===== config.mk =====
export PLATFORM = ihp-sg13g2
export DESIGN_NAME = program_loader
export DESIGN_NICKNAME = d
export VERILOG_FILES = /design/src/rtl/program_loader.sv
export SDC_FILE = /design/constraint.sdc
export NUM_CORES = 1
export LEC_CHECK = 0
export BUFFER_PORTS_ARGS = -buffer_cell sg13g2_buf_4
export CAP_MARGIN = 20
export CORE_UTILIZATION = 35
export CTS_CLUSTER_SIZE = 6
export DETAILED_ROUTE_END_ITERATION = 12
export GPL_TIMING_DRIVEN = 0
export PLACE_DENSITY_LB_ADDON = 0.15
export SETUP_SLACK_MARGIN = 0.3
export SLEW_MARGIN = 20
export SYNTH_ARGS = -nofsm -noshare
export SYNTH_HDL_FRONTEND = slang
export SYNTH_SLANG_ARGS = --single-unit
export TNS_END_PERCENT = 5

===== constraint.sdc =====
create_clock -name clk -period 3.4 [get_ports clk]
set_input_delay 0.17 -clock clk [delete_from_list [all_inputs] [get_ports clk]]
set_output_delay 0.17 -clock clk [all_outputs]
set_load 0.01 [all_outputs]

===== src/rtl/program_loader.sv =====
// Program loader: streams a length-prefixed, checksummed program into
// instruction memory while holding the CPU in reset.
module program_loader #(
  parameter int INSTR_WIDTH = 8,
  parameter int ADDR_WIDTH  = 4
) (
  input  logic                   clk,
  input  logic                   reset,
  input  logic                   start,
  input  logic                   in_valid,
  input  logic [INSTR_WIDTH-1:0] in_data,
  output logic                   in_ready,
  output logic                   mem_we,
  output logic [ADDR_WIDTH-1:0]  mem_addr,
  output logic [INSTR_WIDTH-1:0] mem_wdata,
  output logic                   cpu_reset,
  output logic                   done,
  output logic                   error
);

  localparam int DEPTH = 2 ** ADDR_WIDTH;
  localparam int CW    = ADDR_WIDTH + 1;
  localparam logic [INSTR_WIDTH:0] DEPTH_W = (INSTR_WIDTH + 1)'(DEPTH);

  localparam logic [2:0] IDLE  = 3'd0;
  localparam logic [2:0] LEN   = 3'd1;
  localparam logic [2:0] LOAD  = 3'd2;
  localparam logic [2:0] CHECK = 3'd3;
  localparam logic [2:0] RUN   = 3'd4;
  localparam logic [2:0] ERR   = 3'd5;

  logic [2:0]             state;
  logic [ADDR_WIDTH-1:0]  addr;
  logic [CW-1:0]          remaining;
  logic [INSTR_WIDTH-1:0] sum;
  logic                   accept;
  logic                   len_bad;

  // Readiness comes from state alone so the upstream sees no comb loop.
  assign in_ready = (state == LEN) || (state == LOAD) || (state == CHECK);
  assign accept   = in_valid & in_ready;
  assign mem_we   = (state == LOAD) & in_valid;
  assign mem_addr = addr;
  assign mem_wdata = in_data;

  assign len_bad = (in_data == '0) || ({1'b0, in_data} > DEPTH_W);

  always_ff @(posedge clk or posedge reset) begin
    if (reset) begin
      state     <= IDLE;
      addr      <= '0;
      remaining <= '0;
      sum       <= '0;
      cpu_reset <= 1'b1;
      done      <= 1'b0;
      error     <= 1'b0;
    end else begin
      case (state)
        IDLE: begin
          if (start) state <= LEN;
        end
        LEN: begin
          if (accept) begin
            if (len_bad) begin
              state <= ERR;
              error <= 1'b1;
            end else begin
              remaining <= in_data[CW-1:0];
              addr      <= '0;
              sum       <= '0;
              state     <= LOAD;
            end
          end
        end
        LOAD: begin
          if (accept) begin
            addr      <= addr + ADDR_WIDTH'(1);
            sum       <= sum + in_data;
            remaining <= remaining - CW'(1);
            if (remaining == CW'(1)) state <= CHECK;
          end
        end
        CHECK: begin
          if (accept) begin
            if (in_data == sum) begin
              state     <= RUN;
              cpu_reset <= 1'b0;
              done      <= 1'b1;
            end else begin
              state <= ERR;
              error <= 1'b1;
            end
          end
        end
        RUN: begin
          if (start) begin
            state     <= LEN;
            cpu_reset <= 1'b1;
            done      <= 1'b0;
          end
        end
        ERR: begin
          if (start) begin
            state <= LEN;
            error <= 1'b0;
          end
        end
        default: state <= IDLE;
      endcase
    end
  end

endmodule


# Word-level counts from Yosys, hierarchy flattened
# Index checks and enable logic that the tools add are counted.
classes:
  n_addsub: 3
  n_lt_le_gt_ge: 1
  n_eq_ne: 18
  muxes: 33
  n_bitwise: 2
  n_reduce_logical: 13
op_table:
  columns: ["op", "count"]
  rows:
  - ["8-bit two-way mux", 3]
  - ["3-bit two-way mux", 6]
  - ["2-bit != test, second input constant", 8]
  - ["8-bit one-hot mux with 2 select lines", 1]
  - ["5-bit two-way mux", 3]
  - ["4-bit two-way mux", 3]
  - ["3-bit one-hot mux with 4 select lines", 1]
  - ["1-bit two-way mux", 11]
  - ["5-bit one-hot mux with 2 select lines", 1]
  - ["8-bit adder", 1]
  - ["8-bit equality test", 1]
  - ["8-bit by 5-bit > comparator with 1-bit output, second input constant", 1]
  - ["8-bit logical NOT", 1]
  - ["4-bit one-hot mux with 2 select lines", 1]
  - ["4-bit AND reduction", 2]
  - ["3-bit by 2-bit equality test with 1-bit output, second input constant", 2]
  - ["3-bit equality test, second input constant", 2]
  - ["2-bit by 1-bit != test with 1-bit output, second input constant", 3]
  - ["6-bit AND reduction", 1]
  - ["5-bit by 1-bit equality test with 1-bit output, second input constant", 1]
  - ["5-bit AND reduction", 1]
  - ["5-bit by 1-bit subtractor with 5-bit output, second input constant", 1]
  - ["4-bit by 1-bit adder with 4-bit output, second input constant", 1]
  - ["1-bit one-hot mux with 2 select lines", 2]
  - ["other kinds (8)", 12]
word_totals:
  reg_bits: 23
  inputBits: 12

# Logic depth before layout (Yosys ltp)
# Gate-level depths: netlist of the first run.
logic_depth:
  word_depth: 6
  depth_mapped: 9
  ltp_nobuf: 8

# Worst setup path before layout of the first run
# No wires, ideal clock.
synth_path:
  path_kind: "register -> register"
  start: "register sum[0]"
  end: "register sum[7]"
  setup_ps: 119
  arrival_time_ps: 1163
  setup_slack_ps: 2118
  stages_incl_launch_ff: 8
  path_buffers: 0
  synth_period_minus_slack_ps: 1282
  path_cell_list: "dfrbpq_1 > nand3_1 > a221oi_1 > o21ai_1 > a221oi_1 > nor4_2 > a21o_1 > a21o_1"
synth_between:
  elab_chain_cells: 3
synth_lines:
  columns: ["element", "line_no", "text"]
  rows:
  - ["start, declared", "35", "logic [INSTR_WIDTH-1:0] sum;"]
  - ["start signal, assigned", "78", "sum <= sum + in_data;"]
  - ["8-bit adder", "78", null]
  - ["8-bit two-way mux", "76", "if (accept) begin"]
  - ["8-bit one-hot mux with 2 select lines", "58", "case (state)"]
# Every way passes these cells. The select of a mux whose other input is x is not followed.
# A chain may end at the register's enable or synchronous reset.

# Final worst setup path of the first run
layout_path:
  start: "register state[2]"
  end: "register addr[3], in the netlist mem_addr[3]"
layout_between:
  elab_chain_cells: 6
  elab_cells_between_ends: 12
  classes_between: "eq/ne: 6; mux: 1; bitwise: 1; reduce/logical: 4"
layout_lines:
  columns: ["element", "line_no", "text"]
  rows:
  - ["start, declared", "32", "logic [2:0] state;"]
  - ["start signal, assigned", "50", "state <= IDLE;"]
  - ["start signal, assigned", "60", "if (start) state <= LEN;"]
  - ["start signal, assigned", "65", "state <= ERR;"]
  - ["3-bit by 1-bit equality test with 1-bit output or 3-bit by 2-bit equality test with 1-bit output (tied branches)", "40, 58", null]
  - ["1-bit logical OR (2 in a row)", "40", "assign in_ready = (state == LEN) || (state == LOAD) || (state == CHECK);"]
  - ["1-bit bitwise AND", "41", "assign accept = in_valid & in_ready;"]
  - ["2-bit != test (no line)", null, null]
  - ["4-bit AND reduction (no line)", null, null]
  - ["end signal, assigned", "77", "addr <= addr + ADDR_WIDTH'(1);"]
  - ["end, declared", "33", "logic [ADDR_WIDTH-1:0] addr;"]
# Several ways; a longest one is shown, not always the timed one.

==> results.sh, run 1 <==
export IMPL_antenna_cells=0
export IMPL_path_cells="buf_2, buf_1, inv_1, nand2_1, nor2_2, nand2_2, buf_1, inv_1, buf_2, buf_1, nand3_1, o21ai_1"
export IMPL_drtAntennaViolNets=0
export IMPL_finalCriticalPeriod_ns=1.82
export IMPL_finalNonFillerCells=276
export IMPL_required_ns=3.47
export IMPL_cts_hold_buffers=0
export IMPL_final_max_slew_viol_count=0
export IMPL_slowest_delay_ns=0.20
export IMPL_syn2layout_area_growth_pct=18.7
export IMPL_synthMuxAreaShare_pct=0
export IMPL_fin_crit_sh_pct=53.6
export IMPL_wl_um=6680
export IMPL_synth_compound_area_share_pct=23.8
export IMPL_pin_count=29
export IMPL_synth_xor_area_share_pct=4.23
export IMPL_fp_dieW_um=129
export IMPL_dp_cells=270
export IMPL_synthFlopType="dfrbpq_1"
export IMPL_globalRouteOverflowTotal=0
export IMPL_die_h_um=129
export IMPL_antenna_found_initial=0
export IMPL_worstMarginPinSlew_ns=0.380
export IMPL_pwr_density_cell_nw_per_um2=250
export IMPL_power_w=0.000915
export IMPL_final_nets=289
export IMPL_tap_cells=0
export IMPL_status="finished, final reports clean"
export IMPL_clk_pin_slew_ns=0.05
export IMPL_hpwl_um=5110
export IMPL_core_rowCount=24
export IMPL_switching_share_pct=28.9
export IMPL_critPathArrivalTime_ns=1.89
export IMPL_crit_path_top_delay_cell="buf_1"
export IMPL_ys_warn_count=1
export IMPL_combPwrFrac_pct=30.4
export IMPL_grt_max_degree=9
export IMPL_drc=0
export IMPL_syn_nets=240
export IMPL_irDropWorstVdd_mv=2.07
export IMPL_cp_max_fo=8
export IMPL_cts_sinks=23
export IMPL_grt_pass1_wl_um=10800
export IMPL_drt_pass1_iter_count=4
export IMPL_hold_viol_final=0
export IMPL_synth_avg_cell_area_um2=13.5
export IMPL_synth_comb_area_leader="simple AND/OR/NAND/NOR gates"
export IMPL_start_util_pct=36.4
export IMPL_via_count=1700
export IMPL_tns_ns=0
export IMPL_cts_buffer_depth=2
export IMPL_fmax_ghz=0.548
export IMPL_cpMostUsedCell="buf_1"
export IMPL_worstSkewPairLatency_ns=0.20
export IMPL_core_region_area_um2=8490
export IMPL_finalSetupViolations=0
export IMPL_synth_simple_area_share_pct=26.9
export IMPL_path_class="register to register"
export IMPL_yosysSeqAreaShare_pct=36.5
export IMPL_sequentialPowerShare_pct=56.4
export IMPL_yosysUniqueCellTypes=31
export IMPL_grtUsageTotal_pct=5.79
export IMPL_synthCells=228
export IMPL_hp_class="input pin to register"
export IMPL_max_cap_violations=0
export IMPL_dr_first_iter_drc_count=102
export IMPL_ctsResizeCount=0
export IMPL_h_tree_depth=2
export IMPL_cp_end_kind="register"
export IMPL_synth_seq_cells=23
export IMPL_wl_per_cell_um=24.2
export IMPL_postCtsSetupRepairBufs=0
export IMPL_p_leak_nw=315
export IMPL_avgViaCountPerCell=6.16
export IMPL_portBuffers=27
export IMPL_slew_headroom_pct=84.9
export IMPL_cts_buffers=5
export IMPL_power_internal_w=0.000650
export IMPL_crit_path_start_kind="register"
export IMPL_routabilityCongestion=0.474
export IMPL_rsz0062_at_grt="no"
export IMPL_fill_cells=561
export IMPL_drv_fanout=0
export IMPL_p_sw_w=0.000264
export IMPL_p_clk_share_pct=13.2
export IMPL_clock_root_buffer="buf_4"
export IMPL_cts_tree="built"
export IMPL_synth_area_um2=3090
export IMPL_die_area_um2=16600
export IMPL_drive_above_1_share_pct=15.6
export IMPL_grt_pass1_vias=1753
export IMPL_clock_skew_ns=0.00979
==> cell usage in the layout, fill, tap and decap left out, drive strengths merged <==
master and n:
a21o 14, a21oi 17, a221oi 2, a22oi 6, and2 8, and4 3
buf 65, dfrbpq 23, inv 15, nand2 20, nand2b 5, nand3 13
nand3b 3, nand4 5, nor2 18, nor2b 4, nor3 4, nor4 4
o21ai 34, or2 2, or3 2, xnor2 8, xor2 1
==> power by group through the flow <==
stage               Clock [W]  Combinational [W]  Sequential [W]
CTS                  0.000124           0.000278        0.000515
detailed placement          0           0.000275        0.000521
finish               0.000121           0.000278        0.000516
floorplan                   0           0.000191        0.000509
global placement            0           0.000266        0.000520
global route         0.000136           0.000316        0.000522
==> worst max-delay path, delay by kind of cell (launching register included) <==
family,cells,cell delay (ns)
AO/OA/AOI/OAI,1,0.09
buffers and inverters,7,0.93
flip-flops,1,0.17
AND/OR/NAND/NOR,4,0.50
==> area by class of cell <==
cell class	count	area (µm²)	area share (%)
Sequential cell	23	1130	30.7
Buffer	18	191	5.20
Inverter	14	76.2	2.08
Multi-Input combinational cell	173	1690	46.2
Timing Repair Buffer	42	501	13.7
Clock inverter	1	5.44	0.148
Clock buffer	5	72.6	1.98
==> metrics by stage <==
step                area [µm²]  setup WS, ns  util, %  hold slack [ns]
floorplan                 3090          2.12        -            0.279
CTS                       3670          1.54     43.2            0.191
global placement          3480          1.91     41.0            0.277
global route              3670          1.37     43.2            0.195
finish                    3670          1.58     43.2            0.198
detailed placement        3590          1.54     42.3            0.292
==> state kept, by name, indices dropped and copies added, names as in the netlist <==
signal / flops
cpu_reset: 1
done: 1
sum: 8
state: 3
error: 1
remaining: 5
mem_addr: 4
==> layer usage <==
layer   vias up  GRT usage [%]  routed length, µm
Metal1      905              -                  -
Metal2      780           14.1               3560
Metal5        -              0                  0
Metal4        0          0.144                 70
Metal3       15           9.48               3050
==> synthesized netlist by cell type, types with 2 or more instances <==
cell type,number,area (µm²)
nor2_1,17,123
nand2b_1,5,45.4
and2_1,8,72.6
nor4_1,3,32.7
a21o_1,14,178
a22oi_1,6,65.1
inv_1,14,76.2
or3_1,2,25.4
nand2_1,19,138
dfrbpq_1,23,1130
nor3_1,4,36.3
buf_2,2,18.1
and4_1,2,29.0
a221oi_1,2,29.0
o21ai_1,34,308
xnor2_1,8,116
nand3_1,13,118
nand4_1,5,54.4
a21oi_1,17,154
nor2b_1,4,36.3
buf_1,12,87.1
buf_8,3,70.8
nand3b_1,3,38.1
==> path summary, 6_finish.rpt <==
path / start / slack, ns / cells past startpoint / to
worst max-delay path: state[2] / 1.58 / 12 / mem_addr[3]
worst min-delay path: in_data[2] / 0.20 / 3 / remaining[2]
worst max register to register: state[2] / 1.58 / 12 / mem_addr[3]
worst min register to register: mem_addr[3] / 0.30 / 1 / mem_addr[3]
max in group asynchronous: reset / 2.64 / 4 / cpu_reset
min in group asynchronous: reset / 0.46 / 3 / remaining[4]
==> kinds of logic (layout without fill, tap and decap cells) <==
logic type             after synthesis  in the layout
flip-flops                          23             23
AND/OR/NAND/NOR                     91             91
AO/OA/AOI/OAI                       73             73
XOR/XNOR                             9              9
buffers and inverters               32             80
(Power assumes the default switching activity.)
==> run 2: changes to the inputs <==
==> constraint.sdc (replaced) <==
create_clock -name clk -period 1.6 [get_ports clk]
set_input_delay 0.08 -clock clk [delete_from_list [all_inputs] [get_ports clk]]
set_output_delay 0.08 -clock clk [all_outputs]
set_load 0.01 [all_outputs]
==> run 2 against run 1 <==
Clock skew down 0.00070 ns. Critical path depth is 3 lower. Routed wire length increased by 1.0%. Final area grew 4.4%. Clock power is 110% higher. Sequential cell count stayed put. Hold slack got worse by 0.082 ns. Core utilization up 1.9 points. Sequential power up 110%. First-iteration DRC count shrank 6.9%.
==> results.sh, run 2 (synthesis results as in run 1) <==
export IMPL_status="finished, final reports clean"
export IMPL_finalSetupViolations=0
export IMPL_hp_class="input pin to register"
export IMPL_final_max_slew_viol_count=0
export IMPL_cts_buffers=5
export IMPL_drive_above_1_share_pct=20.7
export IMPL_worst_slack_ns=0.279
export IMPL_die_area_um2=16600
export IMPL_final_nets=298
export IMPL_fp_dieW_um=129
export IMPL_irDropWorstVdd_mv=5.27
export IMPL_wl_um=6750
export IMPL_core_rowCount=24
export IMPL_max_cap_violations=0
export IMPL_finalCriticalPeriod_ns=1.32
export IMPL_preCtsSetupSlack_ns=-0.257
export IMPL_drv_fanout=0
export IMPL_drc=0
export IMPL_via_count=1757
export IMPL_holdWs_ns=0.115
export IMPL_wl_metal2_um=3600
export IMPL_slew_headroom_pct=89.8
export IMPL_fmax_ghz=0.757
export IMPL_routabilityCongestion=0.474
export IMPL_p_leak_nw=309
export IMPL_pwr_density_cell_nw_per_um2=518
export IMPL_hpwl_um=5110
export IMPL_rsz0062_at_grt="yes"
export IMPL_clk_pin_slew_ns=0.05
export IMPL_path_cells="a22oi_1, o21ai_1, nand3_1, buf_2, buf_8, and4_2, nor4_2, a21o_1, a21o_1"
export IMPL_worstMarginPinSlew_ns=0.255
export IMPL_hold_viol_final=0
export IMPL_drt_pass1_iter_count=4
export IMPL_crit_path_start_kind="register"
export IMPL_antenna_found_initial=0
export IMPL_antenna_cells=0
export IMPL_metal3_length_um=3060
export IMPL_dr_first_iter_drc_count=95
export IMPL_final_common_cell="buf_4"
export IMPL_wl_metal4_um=85
export IMPL_cp_end_kind="register"
export IMPL_fin_crit_sh_pct=82.6
export IMPL_worstSkewPairLatency_ns=0.20
export IMPL_clock_skew_ns=0.00909
export IMPL_pin_count=29
export IMPL_grt_max_degree=9
export IMPL_grtUsageTotal_pct=5.83
export IMPL_tns_ns=0
export IMPL_grt_pass1_vias=1750
export IMPL_cp_max_fo=8
export IMPL_avgViaCountPerCell=6.16
export IMPL_start_util_pct=36.4
export IMPL_syn2layout_area_growth_pct=23.9
export IMPL_die_h_um=129
export IMPL_critPathArrivalTime_ns=1.41
export IMPL_cts_tree="built"
export IMPL_grt_pass1_wl_um=10900
export IMPL_required_ns=1.69
export IMPL_tap_cells=0
export IMPL_cpMostUsedCell="a21o_1"
export IMPL_drtAntennaViolNets=0
export IMPL_largest_reg_flops=8
export IMPL_slowest_delay_ns=0.23
export IMPL_clock_root_buffer="buf_4"
export IMPL_globalRouteOverflowTotal=0
export IMPL_regMostFlops="sum"
export IMPL_power_w=0.00198
export IMPL_crit_path_top_delay_cell="dfrbpq_2"
export IMPL_portBuffers=27
export IMPL_cts_sinks=23
export IMPL_wl_per_cell_um=23.7
export IMPL_path_class="register to register"
export IMPL_h_tree_depth=2
export IMPL_core_region_area_um2=8490
export IMPL_cts_buffer_depth=2
export IMPL_layout_common_cells="36 x buf_4, 34 x o21ai_1, 27 x buf_1, 21 x dfrbpq_1, 18 x nand2_1"
==> run 2: final cells by class <==
type	instances	area, µm²
sequential	23	1130
fill	549	4660
multi-input combinational	173	1720
timing repair buffer	51	611
clock inverter	1	5.44
inverter	14	79.8
buffer	18	207
clock buffer	5	72.6
==> run 2: what timing repair did <==
item / in CTS / in global routing
endpoints found under the setup margin: 21 / 21
setup buffers: 5 / 4
gates resized for setup: 14 / 7
hold buffers: 0 / 0
pin swaps: 2 / 8
==> run 2: where the power goes <==
part           internal (W)  total, W  switching [W]
sequential         0.000998   0.00110      0.0000982
clock              0.000118  0.000256       0.000138
combinational      0.000293  0.000631       0.000338
total               0.00141   0.00198       0.000575
==> run 2: stage by stage <==
step | utilization, % | instances | cell area, µm²
finish | 45.1 | 285 | 3830
global route | 45.1 | 285 | 3830
CTS | 44.3 | 281 | 3760
detailed placement | 42.3 | 270 | 3590
global placement | 41.0 | 255 | 3480
floorplan | - | 228 | 3090
==> run 2: critical path, delay by kind of cell (launching register included) <==
family / cells / cell delay, ns
AO/OA/AOI/OAI: 4 / 0.46
flip-flops: 1 / 0.23
AND/OR/NAND/NOR: 3 / 0.34
buffers and inverters: 2 / 0.18
==> run 2: worst paths after layout <==
check	slack [ns]	start	to	cells past startpoint
min in group asynchronous	0.38	reset	remaining[4]	3
worst min register to register	0.30	mem_addr[3]	mem_addr[3]	1
worst min-delay path	0.12	in_data[2]	remaining[2]	3
worst max-delay path	0.28	sum[1]	sum[7]	9
worst max register to register	0.28	sum[1]	sum[7]	9
max in group asynchronous	0.92	reset	cpu_reset	4
==> run 2: routing by layer <==
metal / global-route usage [%] / part of all wire (%)
Metal5: 0 / 0
Metal2: 14.2 / 53
Metal4: 0.144 / 1.3
Metal3: 9.50 / 45
